**src/rtl/alu_seq_pkg.sv**
```systemverilog
// Shared types and widths for the ALU operation sequencer.
// The request record is the unit queued in the FIFO and latched into the ALU operand registers.
package alu_seq_pkg;
  localparam int A_W   = 3;
  localparam int B_W   = 3;
  localparam int OP_W  = 2;
  localparam int RES_W = 6;
  localparam int TAG_W = 2;
  localparam int LAT_W = 3;
  localparam int REQ_W = A_W + B_W + OP_W + TAG_W;

  typedef enum logic [1:0] {
    IDLE = 2'd0,
    EXEC = 2'd1,
    RESP = 2'd2
  } state_e;

  typedef struct packed {
    logic [A_W-1:0]  a;
    logic [B_W-1:0]  b;
    logic [OP_W-1:0] op;
    logic [TAG_W-1:0] tag;
  } req_t;
endpackage

```
**src/rtl/alu_seq_fifo.sv**
```systemverilog
// Synchronous request FIFO with a registered occupancy count; rst empties it.
// push is ignored when full and pop is ignored when empty.
module alu_seq_fifo #(
  parameter int WIDTH = 10,
  parameter int DEPTH = 4
) (
  input  logic             clk,
  input  logic             rst,
  input  logic             push,
  input  logic [WIDTH-1:0] din,
  input  logic             pop,
  output logic [WIDTH-1:0] dout,
  output logic             full,
  output logic             empty
);
  localparam int PTR_W = $clog2(DEPTH);

  logic [WIDTH-1:0] mem_q [DEPTH];
  logic [WIDTH-1:0] mem_d [DEPTH];
  logic [PTR_W-1:0] wr_ptr_q, wr_ptr_d;
  logic [PTR_W-1:0] rd_ptr_q, rd_ptr_d;
  logic [PTR_W:0]   count_q, count_d;
  logic             push_en, pop_en;

  assign full    = (count_q == (PTR_W+1)'(DEPTH));
  assign empty   = (count_q == '0);
  assign dout    = mem_q[rd_ptr_q];
  assign push_en = push && !full;
  assign pop_en  = pop && !empty;

  always_comb begin
    mem_d    = mem_q;
    wr_ptr_d = wr_ptr_q;
    rd_ptr_d = rd_ptr_q;
    count_d  = count_q;
    if (push_en) begin
      mem_d[wr_ptr_q] = din;
      wr_ptr_d        = wr_ptr_q + 1'b1;
    end
    if (pop_en) begin
      rd_ptr_d = rd_ptr_q + 1'b1;
    end
    case ({push_en, pop_en})
      2'b10:   count_d = count_q + 1'b1;
      2'b01:   count_d = count_q - 1'b1;
      default: count_d = count_q;
    endcase
  end

  always_ff @(posedge clk) begin
    if (rst) begin
      wr_ptr_q <= '0;
      rd_ptr_q <= '0;
      count_q  <= '0;
    end else begin
      wr_ptr_q <= wr_ptr_d;
      rd_ptr_q <= rd_ptr_d;
      count_q  <= count_d;
    end
  end

  // Storage needs no reset: an entry is only read after it has been written.
  always_ff @(posedge clk) begin
    mem_q <= mem_d;
  end
endmodule

```
**src/rtl/alu_op_sequencer.sv**
```systemverilog
// Queues ALU requests, drives registered operands into an external combinational ALU,
// waits ALU_LAT settle cycles, and returns the captured result with its tag.
module alu_op_sequencer
  import alu_seq_pkg::*;
#(
  parameter int DEPTH   = 4,
  parameter int ALU_LAT = 0
) (
  input  logic             clk,
  input  logic             rst,
  input  logic             req_valid,
  output logic             req_ready,
  input  logic [A_W-1:0]   req_a,
  input  logic [B_W-1:0]   req_b,
  input  logic [OP_W-1:0]  req_op,
  input  logic [TAG_W-1:0] req_tag,
  output logic [A_W-1:0]   alu_a,
  output logic [B_W-1:0]   alu_b,
  output logic [OP_W-1:0]  alu_sel,
  input  logic [RES_W-1:0] alu_result,
  output logic             rsp_valid,
  input  logic             rsp_ready,
  output logic [RES_W-1:0] rsp_result,
  output logic [TAG_W-1:0] rsp_tag,
  output logic             busy,
  output logic [7:0]       done_count,
  output state_e           dbg_state
);
  // Both ports use valid/ready: a transfer happens on a rising edge where valid and ready
  // are both high; a source holding valid keeps its payload stable until that edge.

  req_t             fifo_din, fifo_dout;
  logic             fifo_push, fifo_pop, fifo_full, fifo_empty;
  state_e           state_q, state_d;
  logic [LAT_W-1:0] lat_cnt_q, lat_cnt_d;
  req_t             op_q, op_d;
  logic [RES_W-1:0] rsp_result_q, rsp_result_d;
  logic [TAG_W-1:0] rsp_tag_q, rsp_tag_d;
  logic             rsp_valid_q, rsp_valid_d;
  logic [7:0]       done_count_q, done_count_d;

  assign fifo_din  = '{a: req_a, b: req_b, op: req_op, tag: req_tag};
  assign req_ready = !fifo_full;
  assign fifo_push = req_valid && !fifo_full;

  alu_seq_fifo #(
    .WIDTH(REQ_W),
    .DEPTH(DEPTH)
  ) u_fifo (
    .clk   (clk),
    .rst   (rst),
    .push  (fifo_push),
    .din   (fifo_din),
    .pop   (fifo_pop),
    .dout  (fifo_dout),
    .full  (fifo_full),
    .empty (fifo_empty)
  );

  always_comb begin
    state_d      = state_q;
    lat_cnt_d    = lat_cnt_q;
    op_d         = op_q;
    rsp_result_d = rsp_result_q;
    rsp_tag_d    = rsp_tag_q;
    rsp_valid_d  = rsp_valid_q;
    done_count_d = done_count_q;
    fifo_pop     = 1'b0;
    case (state_q)
      IDLE: begin
        if (!fifo_empty) begin
          fifo_pop  = 1'b1;
          op_d      = fifo_dout;
          lat_cnt_d = '0;
          state_d   = EXEC;
        end
      end
      EXEC: begin
        if (lat_cnt_q != LAT_W'(ALU_LAT)) begin
          lat_cnt_d = lat_cnt_q + 1'b1;
        end else begin
          rsp_result_d = alu_result;
          rsp_tag_d    = op_q.tag;
          rsp_valid_d  = 1'b1;
          state_d      = RESP;
        end
      end
      RESP: begin
        // Chain straight into the next queued op so the ALU sees no idle bubble.
        if (rsp_ready) begin
          rsp_valid_d  = 1'b0;
          done_count_d = done_count_q + 8'd1;
          if (!fifo_empty) begin
            fifo_pop  = 1'b1;
            op_d      = fifo_dout;
            lat_cnt_d = '0;
            state_d   = EXEC;
          end else begin
            state_d = IDLE;
          end
        end
      end
      default: state_d = IDLE;
    endcase
  end

  always_ff @(posedge clk) begin
    if (rst) begin
      state_q      <= IDLE;
      lat_cnt_q    <= '0;
      op_q         <= '0;
      rsp_result_q <= '0;
      rsp_tag_q    <= '0;
      rsp_valid_q  <= 1'b0;
      done_count_q <= '0;
    end else begin
      state_q      <= state_d;
      lat_cnt_q    <= lat_cnt_d;
      op_q         <= op_d;
      rsp_result_q <= rsp_result_d;
      rsp_tag_q    <= rsp_tag_d;
      rsp_valid_q  <= rsp_valid_d;
      done_count_q <= done_count_d;
    end
  end

  assign alu_a      = op_q.a;
  assign alu_b      = op_q.b;
  assign alu_sel    = op_q.op;
  assign rsp_result = rsp_result_q;
  assign rsp_tag    = rsp_tag_q;
  assign rsp_valid  = rsp_valid_q;
  assign done_count = done_count_q;
  assign busy       = (state_q != IDLE) || !fifo_empty;
  assign dbg_state  = state_q;
endmodule

```
**config.mk**
```make
export PLATFORM = ihp-sg13g2
export DESIGN_NAME = alu_op_sequencer
export DESIGN_NICKNAME = d
export VERILOG_FILES = /design/src/rtl/alu_seq_pkg.sv /design/src/rtl/alu_seq_fifo.sv /design/src/rtl/alu_op_sequencer.sv
export SDC_FILE = /design/constraint.sdc
export NUM_CORES = 1
export LEC_CHECK = 0
export ABC_CLOCK_PERIOD_IN_PS = 1300
export BUFFER_PORTS_ARGS = -buffer_cell sg13g2_buf_2
export CORE_AREA = 25 25 115 162
export CTS_CLUSTER_SIZE = 4
export DETAILED_ROUTE_END_ITERATION = 8
export DIE_AREA = 0 0 140 187
export PLACE_DENSITY_LB_ADDON = 0.05
export SYNTH_ARGS = -nofsm -noshare
export SYNTH_HDL_FRONTEND = slang
export SYNTH_SLANG_ARGS = --single-unit
```
**constraint.sdc**
```tcl
create_clock -name clk -period 1.3 [get_ports clk]
set_input_delay 0.065 -clock clk [delete_from_list [all_inputs] [get_ports clk]]
set_output_delay 0.065 -clock clk [all_outputs]
set_load 0.02 [all_outputs]
```
; Yosys cells after proc, flatten, opt, wreduce, memory -nomap -nowiden
; Index checks and enable logic that the tools add are counted.
[totals]
register_bits = 79
input_bits = 20
out_inout_bits = 29
elab_cells = 84
[op_classes]
add_sub_neg = 6
order_cmp = 3
eq_ne = 9
mux = 25
bitwise_logic = 3
n_reduce_logical = 21
[ops]
columns = cell, count
row1 = 2-to-1 mux 10 bit, 5
row2 = bitwise mux 40 bit, 1
row3 = binary-select mux 10 bit (select 2 bit), 1
row4 = demux 10 bit (select 2 bit), 1
row5 = case mux 10 bit (2 select lines), 1
row6 = 2-to-1 mux 3 bit, 3
row7 = case mux 3 bit (3 select lines), 1
row8 = AND reduction 3 bit, 3
row9 = "adder 8 x 1 -> 8 bit, second input constant", 1
row10 = "inequality test 2 bit, second input constant", 4
row11 = nonzero test 2 bit, 4
row12 = "adder 3 x 1 -> 3 bit, second input constant", 2
row13 = ">= comparator 3 bit, second input constant", 2
row14 = 2-to-1 mux 2 bit, 3
row15 = NOT 2 -> 3 bit, 2
row16 = case mux 2 bit (3 select lines), 1
row17 = case mux 3 bit (2 select lines), 1
row18 = AND reduction 2 bit, 3
row19 = nonzero test 3 bit, 2
row20 = 2-to-1 mux 1 bit, 5
row21 = "adder 2 x 1 -> 2 bit, second input constant", 2
row22 = "equality test 2 x 1 -> 1 bit, second input constant", 2
row23 = "equality test 2 bit, second input constant", 2
row24 = logical AND 1 bit, 4
row25 = 9 further kinds, 11

; Logic depth before layout (Yosys ltp)
; Gate-level depths: netlist of the first run.
[logic_depth]
word_depth = 7
depth_mapped = 6
depth_no_buf = 4

; By module
; A second synthesis of the first run with hierarchy kept.
[unflattened]
cells_unflattened = 318
area_unflattened_um2 = 6727.8
[modules_own_cells]
columns = module, instances, cells_per_inst, area_each_um2, seq_area_each_um2
row1 = alu_seq_fifo, 1, 149, 3980.8, 2302.5
row2 = alu_op_sequencer, 1, 169, 2747.0, 1567.6

; Least setup slack after synthesis of the first run
; OpenSTA, ideal clock, no wires.
[synth_path]
kind = flip-flop to flip-flop
from = register state_q[0] (netlist: dbg_state[0])
to = register done_count_q[7] (netlist: done_count[7])
t_arrival_ps = 840
path_slack_ps = 336
stages_incl_launch_ff = 7
path_buffers = 2
period_less_slack_ps = 964
path_cell_list = dfrbpq_1 -> buf_4 -> nand3b_1 -> buf_2 -> nor4_2 -> xnor2_1 -> nor2_1
[synth_via]
elab_chain_cells = 2
[synth_lines]
columns = item, line_no
row1 = from (decl), alu_op_sequencer.sv:34  ; state_e state_q, state_d;
row2 = from (signal assigned), alu_op_sequencer.sv:117  ; state_q <= state_d;
row3 = equality test 2 bit, alu_op_sequencer.sv:69  ; case (state_q)
row4 = AND reduction 2 bit (no source line), -
row5 = to (signal assigned), alu_op_sequencer.sv:123  ; done_count_q <= done_count_d;
row6 = to (decl), alu_op_sequencer.sv:40  ; logic [7:0] done_count_q, done_count_d;
; Every way passes these cells.
; A chain may end at the register's enable or synchronous reset.

; Worst setup path after layout of the first run
[layout_path]
from = register u_fifo.count_q[0]
to = register u_fifo.mem_q[2] in the netlist's numbering
[layout_via]
elab_chain_cells = 4
[layout_lines]
columns = item, line_no
row1 = from (decl), alu_seq_fifo.sv:22  ; logic [PTR_W:0] count_q, count_d;
row2 = from (signal assigned), alu_seq_fifo.sv:58  ; count_q <= count_d;
row3 = equality test 3 bit (*), alu_seq_fifo.sv:25  ; assign full = (count_q == (PTR_W+1)'(DEPTH));
row4 = logical NOT 1 bit (*), "alu_seq_fifo.sv:28, alu_op_sequencer.sv:44"
row5 = logical AND 1 bit, alu_op_sequencer.sv:44  ; assign fifo_push = req_valid && !fifo_full;
row6 = logical AND 1 bit (*), alu_seq_fifo.sv:28  ; assign push_en = push && !full;
row7 = to (signal assigned), alu_seq_fifo.sv:64  ; mem_q <= mem_d;
row8 = to (decl), alu_seq_fifo.sv:18  ; logic [WIDTH-1:0] mem_q [DEPTH];
; Every way passes the cells marked *; elsewhere a longest branch is shown, timed or not.

==> results_dict.tcl, run 1 <==
set metrics [dict create \
    status "finished, violations left" \
    violations "max-fanout violations" \
    totalPowerFinal_mw 7.183 \
    grt_max_degree 17 \
    slew_headroom_pct 90.27 \
    yosys-top-cells-area "dfrbpq_1, mux2_1, mux4_1, a21oi_1, nand2_1" \
    gp_congestion 0.5123 \
    cp-start-kind "flip-flop" \
    place_hpwl_um 8354 \
    cts_tree "built" \
    synth-main-ff-cell "dfrbpq_1" \
    period_share_pct 88.31 \
    syn_area_per_cell_um2 21.61 \
    r2r-end "u_fifo.mem_q[2]$_DFFE_PP_" \
    cp_data_arrival_time_ps 1360 \
    setup_tns_ps 0 \
    path_max_fanout 8 \
    vias 2516 \
    grt_pass1_vias 2639 \
    setup_viol 0 \
    synth_cells 311 \
    initial_core_util_pct 56.90 \
    drive_gt1_share_pct 17.23 \
    whs_path_depth 5 \
    multiInputGateArea_um2 2535 \
    critical_path_buf_inv_count 1 \
    coreArea_um2 11810 \
    port_buffers 48 \
    yosysSeqAreaShare_pct 57.59 \
    final_cell_mix "dfrbpq_1, tiehi, buf_2, mux2_1, nand2_1" \
    cts_buffers 17 \
    synth_top_cell_by_area "dfrbpq_1" \
    power_density_nw_per_um2 859.6 \
    cts_resized 0 \
    pin_count 49 \
    drv_fanout 1 \
    gr-usage-all-layers_pct 6.047 \
    antenna_cells 0 \
    drc 0 \
    die-area_um2 26180 \
    routedWlPerCell_um 23.06 \
    crit_slowest_cell "dfrbpq_1" \
    nWellTaps 0 \
    rsz0062_at_grt "no" \
    vdd_drop_max_mv 7.402 \
    cts_sinks 79 \
    synth_cell_type_count 33 \
    hold_end "u_fifo.wr_ptr_q[0]$_SDFFE_PP0P_" \
    clockBufferDepth 2 \
    ctsHtreeMaxLevel 4 \
    drt_iter0_drc 135 \
    grt_pass1_wl_um 17120 \
    drv_cap 0 \
    required_ps 1520 \
    path_delay_family "simple AND/OR/NAND/NOR gates" \
    r2r_slack_ps 150 \
    antenna_found_initial 0 \
    finalHoldViolCount 0 \
    slowest_delay_ps 270 \
    crit_type "flip-flop to flip-flop" \
    r2r_cells 5 \
    timing.rr.start "u_fifo.count_q[0]$_SDFFE_PP0P_" \
    path_clk_slew_ps 30 \
    drv_slew 0 \
    seq_area_um2 3870 \
    layout_min_cycle_time_ps 1148 \
    skew_ps 5.184 \
    firstDrtPassIters 4 \
    rows 35 \
    vias_per_cell 5.353 \
    cts_root_buffer "buf_4" \
    die_x_um 140 \
    overflow 0 \
    power.leakage_nw 269.2 \
    hp-start "req_valid" \
    finalWirelength_um 10840 \
    ys_warn_count 1 \
    max_freq_mhz 871.1 \
    hp-class "input pin to flip-flop" \
    synthToLayoutAreaGrowth_pct 24.35 \
    dieHeight_um 187 \
    synth_top_area_share_pct 57.59 \
    ys_ff_latch 79 \
    path_cells "nor2_2 -> a21oi_2 -> and3_1 -> buf_4 -> mux2_1" \
    clock_latency_ps 330 \
    syn_area_um2 6721 \
    tightest_slew_ps 244.0 \
    finish.net_count 491 \
    worstSetupEndpointType "flip-flop" \
    fillCellCount 537 \
    antenna_left 0 \
]
## stage by stage
stage / instance area, um2 / util, % / setup slack [ps] / hold WS [ps] / std cells
2_1_floorplan: 7287 / - / 336.3 / 170.8 / 389
4_1_cts: 8357 / 70.75 / 144.0 / 44.04 / 470
6_report: 8357 / 70.75 / 152.0 / 61.57 / 470
3_3_place_gp: 7666 / 64.90 / 193.5 / 237.0 / 434
5_1_grt: 8357 / 70.75 / 41.76 / 41.79 / 470
3_5_place_dp: 7666 / 64.90 / 161.5 / 248.3 / 434
## how the worst max path moves through the flow
stage	startpoint	to	cells past startpoint
4_1_cts	u_fifo.count_q[0]$_SDFFE_PP0P_	u_fifo.mem_q[2]$_DFFE_PP_	5
2_1_floorplan	dbg_state[0]$_SDFFE_PP0P_	done_count[7]$_SDFFE_PP0P_	6
6_report	u_fifo.count_q[0]$_SDFFE_PP0P_	u_fifo.mem_q[2]$_DFFE_PP_	5
5_1_grt	u_fifo.count_q[0]$_SDFFE_PP0P_	u_fifo.mem_q[7]$_DFFE_PP_	5
3_5_place_dp	u_fifo.count_q[0]$_SDFFE_PP0P_	u_fifo.mem_q[2]$_DFFE_PP_	5
3_3_place_gp	u_fifo.count_q[0]$_SDFFE_PP0P_	u_fifo.mem_q[34]$_DFFE_PP_	5
## sequential cells by signal, indices dropped and copies added (netlist names)
register         count
alu_a                3
alu_b                3
alu_sel              2
dbg_state            2
done_count           8
lat_cnt_q            3
op_q                 2
rsp_result           6
rsp_tag              2
rsp_valid            1
u_fifo.count_q       3
u_fifo.mem_q        40
u_fifo.rd_ptr_q      2
u_fifo.wr_ptr_q      2
## final cells by class
type | instances | share of cell area, %
flip-flops and latches | 79 | 46.31
tie cells | 79 | 6.861
repair buffers | 88 | 11.16
clock inverters | 1 | 0.06513
inverters | 9 | 0.5862
clock buffers | 17 | 4.690
multi-input cells | 197 | 30.33
## logic make-up after synthesis
logic type	after synthesis	share of synthesized area, %
multiplexers	51	16.74
flip-flops	79	57.59
AO/OA/AOI/OAI	43	5.994
other	1	0.1080
buffers and inverters	34	4.590
AND/OR/NAND/NOR	93	12.82
XOR/XNOR	10	2.160
## layer usage
layer,routed length (um),track usage [%]
Metal2,6385,16.85
Metal3,4246,8.337
Metal4,206,0.1446
Metal5,0,0
## cell usage after synthesis, drive strengths merged, types with 5 or more instances
library cell,number
a21oi,34
buf,25
dfrbpq,79
inv,9
mux2,41
mux4,10
nand2,40
nand3,5
nor2,11
nor3,7
o21ai,7
or3,5
xnor2,8
## tightest hold or removal path, stage by stage
cell and delay, ps:
buf_2 80, inv_1 60, a21oi_2 50, xnor2_1 70
nor2_1 30
## power breakdown
group	internal, mW	switching (mW)
Clock	0.929	0.601
Sequential	4.03	0.221
Combinational	0.784	0.617
## what timing repair did
action | CTS | global route
endpoints found under the setup margin | 0 | 0
hold buffers | 18 | 0
setup buffers | 0 | 0
endpoints found under the hold margin | 52 | 0
No activity file was read; power rests on OpenSTA's default activity.
==> run 2, diff against run 1 <==
--- a/config.mk
+++ b/config.mk
@@ -7,10 +7,11 @@
 export LEC_CHECK = 0
 export ABC_CLOCK_PERIOD_IN_PS = 1300
 export BUFFER_PORTS_ARGS = -buffer_cell sg13g2_buf_2
-export CORE_AREA = 25 25 115 162
+export CORE_AREA = 25 25 114 160
+export CTS_BUF_LIST = sg13g2_buf_4
 export CTS_CLUSTER_SIZE = 4
 export DETAILED_ROUTE_END_ITERATION = 8
-export DIE_AREA = 0 0 140 187
+export DIE_AREA = 0 0 139 185
 export PLACE_DENSITY_LB_ADDON = 0.05
 export SYNTH_ARGS = -nofsm -noshare
 export SYNTH_HDL_FRONTEND = slang
==> run 2 against run 1 <==
Net effect: the run still ends with max-fanout violations unresolved; global-route usage barely moved; highest routed layer is now Metal5; final cell count is 0.64% lower; sequential share of layout area rose by 0.90 points; cell area decreased by 1.9%; setup slack gained 14 ps; critical endpoint is now u_fifo.mem_q[4]$_DFFE_PP_; clock power shrank 35%; clock-buffer cell count unchanged.
==> results_dict.tcl, run 2 (same netlist as run 1, synthesis figures left out) <==
set metrics [dict create \
    violations "max-fanout violations" \
    critical_path_buf_inv_count 1 \
    finalWirelength_um 10700 \
    finish.net_count 488 \
    slowest_delay_ps 280 \
    timing.rr.start "u_fifo.count_q[0]$_SDFFE_PP0P_" \
    routedWlPerCell_um 22.91 \
    ctsHtreeMaxLevel 4 \
    path_clk_slew_ps 40 \
    setup_tns_ps 0 \
    hp-class "input pin to flip-flop" \
    period_share_pct 87.26 \
    tightest_slew_ps 326.0 \
    cts_tree "built" \
    antenna_found_initial 0 \
    status "finished, violations left" \
    whs_ps 28.45 \
    grt_pass1_vias 2732 \
    rows 35 \
    clock_latency_ps 280 \
    coreArea_um2 11680 \
    required_ps 1460 \
    largest_reg_flops 40 \
    max_freq_mhz 881.5 \
    initial_core_util_pct 57.52 \
    die_x_um 139 \
    clockBufferDepth 2 \
    post-cts-setup-buffers 0 \
    fillCellCount 533 \
    cts_sinks 79 \
    drv_slew 0 \
    skew_ps 5.450 \
    nWellTaps 0 \
    rsz0062_at_grt "no" \
    overflow 0 \
    cp_data_arrival_time_ps 1300 \
    worstSetupStartpoint "u_fifo.count_q[0]$_SDFFE_PP0P_" \
    gp_congestion 0.5019 \
    worstSetupEndpointType "flip-flop" \
    grt_pass1_wl_um 17500 \
    cts_root_buffer "buf_4" \
    path_cells "nor2_2 -> a21oi_2 -> and3_1 -> buf_4 -> mux2_1" \
    setup_viol 0 \
    drc 0 \
    regMostFlops "u_fifo.mem_q" \
    grt_max_degree 17 \
    hp-start "rsp_ready" \
    crit_type "flip-flop to flip-flop" \
    drive_gt1_share_pct 17.56 \
    pin_count 49 \
    vias 2489 \
    slew_headroom_pct 87.00 \
    dieHeight_um 185 \
    vdd_drop_max_mv 8.090 \
    drv_cap 0 \
    cp-start-kind "flip-flop" \
    power_density_nw_per_um2 810.8 \
    finalHoldViolCount 0 \
    power.leakage_nw 266.7 \
    antenna_cells 0 \
    firstDrtPassIters 4 \
    die-area_um2 25720 \
    layout_min_cycle_time_ps 1134 \
    crit_slowest_cell "dfrbpq_1" \
    drt_iter0_drc 121 \
    port_buffers 48 \
    gr-usage-all-layers_pct 6.093 \
    drv_fanout 1 \
    cts_buffers 17 \
    path_delay_family "simple AND/OR/NAND/NOR gates" \
    place_hpwl_um 8334 \
    antenna_left 0 \
    path_max_fanout 8 \
    vias_per_cell 5.330 \
    cts_resized 0 \
    synthToLayoutAreaGrowth_pct 21.98 \
    final_cell_mix "dfrbpq_1, tiehi, buf_2, mux2_1, nand2_1" \
]
==> run 2: cell count changes in the layout (fill, tap and decap cells not counted), sizes merged <==
| cell | previous run | this run |
|---|---|---|
| buf | 87 | 85 |
| dlygate4sd3 | 18 | 17 |
==> run 2: timing repair <==
item | 4_1_cts | 5_1_grt
hold buffers | 17 | 0
endpoints found under the setup margin | 0 | 0
hold endpoints to repair | 47 | 0
==> run 2: tightest hold or removal path, cell delays in order <==
cell	delay (ps)
buf_2	80
nand2b_1	80
a21oi_1	50
==> run 2: layer usage <==
layer / vias to the layer above / share of wire, % / global-route usage, % / wire length, um
Metal4: 3 / 0.83 / 0.01792 / 89
Metal1: 1381 / - / - / -
Metal5: - / 0.065 / 0 / 7
Metal3: 18 / 39 / 8.541 / 4195
Metal2: 1087 / 60 / 16.85 / 6404
==> run 2: final timing paths <==
kind / to / slack, ps / cells past startpoint
worst max-delay path: u_fifo.mem_q[4]$_DFFE_PP_ / 170 / 5
worst min-delay path: dbg_state[1]$_SDFFE_PP0P_ / 30 / 3
worst max register to register: u_fifo.mem_q[4]$_DFFE_PP_ / 170 / 5
worst min register to register: alu_b[2]$_SDFFE_PP0P_ / 300 / 2
==> run 2: final cells by class <==
type / count / area, um2 / area share, %
sequential: 79 / 3870 / 47.21
clock inverter: 1 / 5.443 / 0.06640
inverter: 9 / 48.99 / 0.5976
clock buffer: 17 / 246.8 / 3.010
multi-input combinational: 197 / 2535 / 30.92
timing repair buffer: 85 / 918.1 / 11.20
tie: 79 / 573.4 / 6.994
==> run 2: stage by stage <==
step	cell area (um2)	setup slack, ps	total power [mW]	util [%]	instances
6_report	8197	165.6	6.646	70.16	467
5_1_grt	8197	49.90	6.962	70.16	467
4_1_cts	8197	170.5	6.720	70.16	467
3_5_place_dp	7668	187.7	5.689	65.62	432
3_3_place_gp	7668	211.7	5.654	65.62	432
2_1_floorplan	7287	336.3	5.344	-	389
==> run 2: power by group <==
group / total, mW / switching, mW / internal [mW]
sequential: 4.27 / 0.244 / 4.02
clock: 0.989 / 0.512 / 0.478
combinational: 1.39 / 0.591 / 0.796
total: 6.65 / 1.35 / 5.30
==> run 3, diff against run 2 <==
--- a/config.mk
+++ b/config.mk
@@ -12,6 +12,7 @@
 export CTS_CLUSTER_SIZE = 4
 export DETAILED_ROUTE_END_ITERATION = 8
 export DIE_AREA = 0 0 139 185
+export MAX_ROUTING_LAYER = Metal4
 export PLACE_DENSITY_LB_ADDON = 0.05
 export SYNTH_ARGS = -nofsm -noshare
 export SYNTH_HDL_FRONTEND = slang
==> run 3 against run 2 <==
Net effect: the run still ends with max-fanout violations unresolved; via count is 0.40% lower; maximum frequency is 0.61% higher; first-iteration DRC count is 7.4% higher; clock skew rose by 0.95 ps; power about the same; largest cell class unchanged.
==> results_dict.tcl, run 3 (same netlist as run 1, synthesis figures left out) <==
set metrics [dict create \
    final_cell_mix "dfrbpq_1, tiehi, buf_2, mux2_1, nand2_1" \
    initial_core_util_pct 57.52 \
    max_freq_mhz 886.9 \
    gp_congestion 0.6211 \
    hp-start "rsp_ready" \
    routedWlPerCell_um 23.07 \
    timing.rr.start "dbg_state[1]$_SDFFE_PP0P_" \
    crit_slowest_cell "dfrbpq_1" \
    drc 0 \
    clockBufferDepth 2 \
    cp_data_arrival_time_ps 1280 \
    rows 35 \
    place_hpwl_um 8334 \
    skew_ps 6.402 \
    slowest_delay_ps 240 \
    violations "max-fanout violations" \
    grt_pass1_vias 2746 \
    crit_type "flip-flop to flip-flop" \
    vias_per_cell 5.308 \
    required_ps 1460 \
    regMostFlops "u_fifo.mem_q" \
    drt_iter0_drc 130 \
    cts_resized 0 \
    drv_cap 0 \
    path_clk_slew_ps 40 \
    period_share_pct 86.73 \
    drv_fanout 1 \
    finalHoldViolCount 0 \
    hold_end "dbg_state[1]$_SDFFE_PP0P_" \
    cp-start-kind "flip-flop" \
    firstDrtPassIters 4 \
    r2r-end "alu_b[0]$_SDFFE_PP0P_" \
    pin_count 49 \
    antenna_found_initial 0 \
    ctsHtreeMaxLevel 4 \
    overflow 0 \
    cts_root_buffer "buf_4" \
    power_density_nw_per_um2 811.5 \
    drive_gt1_share_pct 17.56 \
    finish.net_count 488 \
    cts_tree "built" \
    r2r_slack_ps 170 \
    worstSetupEndpointType "flip-flop" \
    largest_reg_flops 40 \
    cts_buffers 17 \
    dieHeight_um 185 \
    rsz0062_at_grt "no" \
    path_cells "nor2b_2 -> or3_1 -> buf_2 -> nand2_1 -> a21oi_1" \
    seq_area_um2 3870 \
    nWellTaps 0 \
    cts_sinks 79 \
    fillCellCount 533 \
    tightest_slew_ps 325.0 \
    die_x_um 139 \
    finalWirelength_um 10780 \
    vdd_drop_max_mv 8.109 \
    path_max_fanout 8 \
    coreArea_um2 11680 \
    multiInputGateArea_um2 2535 \
    hp-class "input pin to flip-flop" \
    grt_pass1_wl_um 17560 \
    vias 2479 \
    status "finished, violations left" \
    r2r_cells 5 \
    critical_path_buf_inv_count 1 \
    setup_tns_ps 0 \
    port_buffers 48 \
    power.leakage_nw 266.7 \
    antenna_cells 0 \
    setup_viol 0 \
    grt_max_degree 17 \
    fin_cells 467 \
    die-area_um2 25720 \
    layout_min_cycle_time_ps 1128 \
    dp.cells 432 \
    synthToLayoutAreaGrowth_pct 21.98 \
    antenna_left 0 \
    drv_slew 0 \
    whs_path_depth 3 \
    clock_latency_ps 280 \
    gr-usage-all-layers_pct 8.502 \
    path_delay_family "simple AND/OR/NAND/NOR gates" \
    slew_headroom_pct 87.04 \
]
==> run 3: cell counts in the layout (fill, tap and decap cells not counted) <==
Identical to the previous run, type by type.
==> run 3: report_power, final <==
part | internal [mW] | switching (mW) | total (mW)
registers | 4.02 | 0.245 | 4.27
clock network | 0.478 | 0.516 | 0.994
logic | 0.796 | 0.592 | 1.39
total | 5.30 | 1.35 | 6.65
==> run 3: stage by stage <==
stage	hold WS [ps]	cell area, um2	worst slack (ps)	power (mW)	utilization (%)
global route	3.251	8197	42.85	6.966	70.16
detailed placement	233.4	7668	187.7	5.689	65.62
finish	30.29	8197	172.5	6.652	70.16
global placement	230.2	7668	211.7	5.654	65.62
CTS	5.384	8197	170.5	6.720	70.16
floorplan	170.8	7287	336.3	5.344	-
==> run 3: tightest hold or removal path, cell delays in order <==
cell,delay [ps]
buf_2,80
nand2b_1,80
a21oi_1,50
==> run 3: metal layers <==
metal   up-vias  wire [um]  global-route usage (%)
Metal5        -          0                       -
Metal4        0        146                 0.01792
Metal3       22       4223                   8.568
Metal2     1078       6405                   16.90
Metal1     1379          -                       -
==> run 3: layout make-up <==
class / instances / share of cell area, %
multi-input cells: 197 / 30.92
inverters: 9 / 0.5976
tie cells: 79 / 6.994
flip-flops and latches: 79 / 47.21
clock inverters: 1 / 0.06640
clock buffers: 17 / 3.010
repair buffers: 85 / 11.20
==> run 3: repair_timing <==
item | in CTS | in global routing
hold endpoints to repair | 47 | 0
setup buffers | 0 | 0
hold buffers | 17 | 0
==> run 3: how the worst max path moves through the flow <==
stage                                         start                               to  slack, ps  depth (start not counted)
after detailed placement  dbg_state[1]$_SDFFE_PP0P_            alu_b[0]$_SDFFE_PP0P_        190                          5
final                     dbg_state[1]$_SDFFE_PP0P_            alu_b[0]$_SDFFE_PP0P_        170                          5
after global placement    dbg_state[1]$_SDFFE_PP0P_            alu_b[0]$_SDFFE_PP0P_        210                          5
after CTS                 dbg_state[1]$_SDFFE_PP0P_  u_fifo.rd_ptr_q[1]$_SDFFE_PP0P_        170                          5
after floorplan           dbg_state[0]$_SDFFE_PP0P_       done_count[7]$_SDFFE_PP0P_        340                          6
after global routing      dbg_state[1]$_SDFFE_PP0P_             op_q[0]$_SDFFE_PP0P_         40                          5
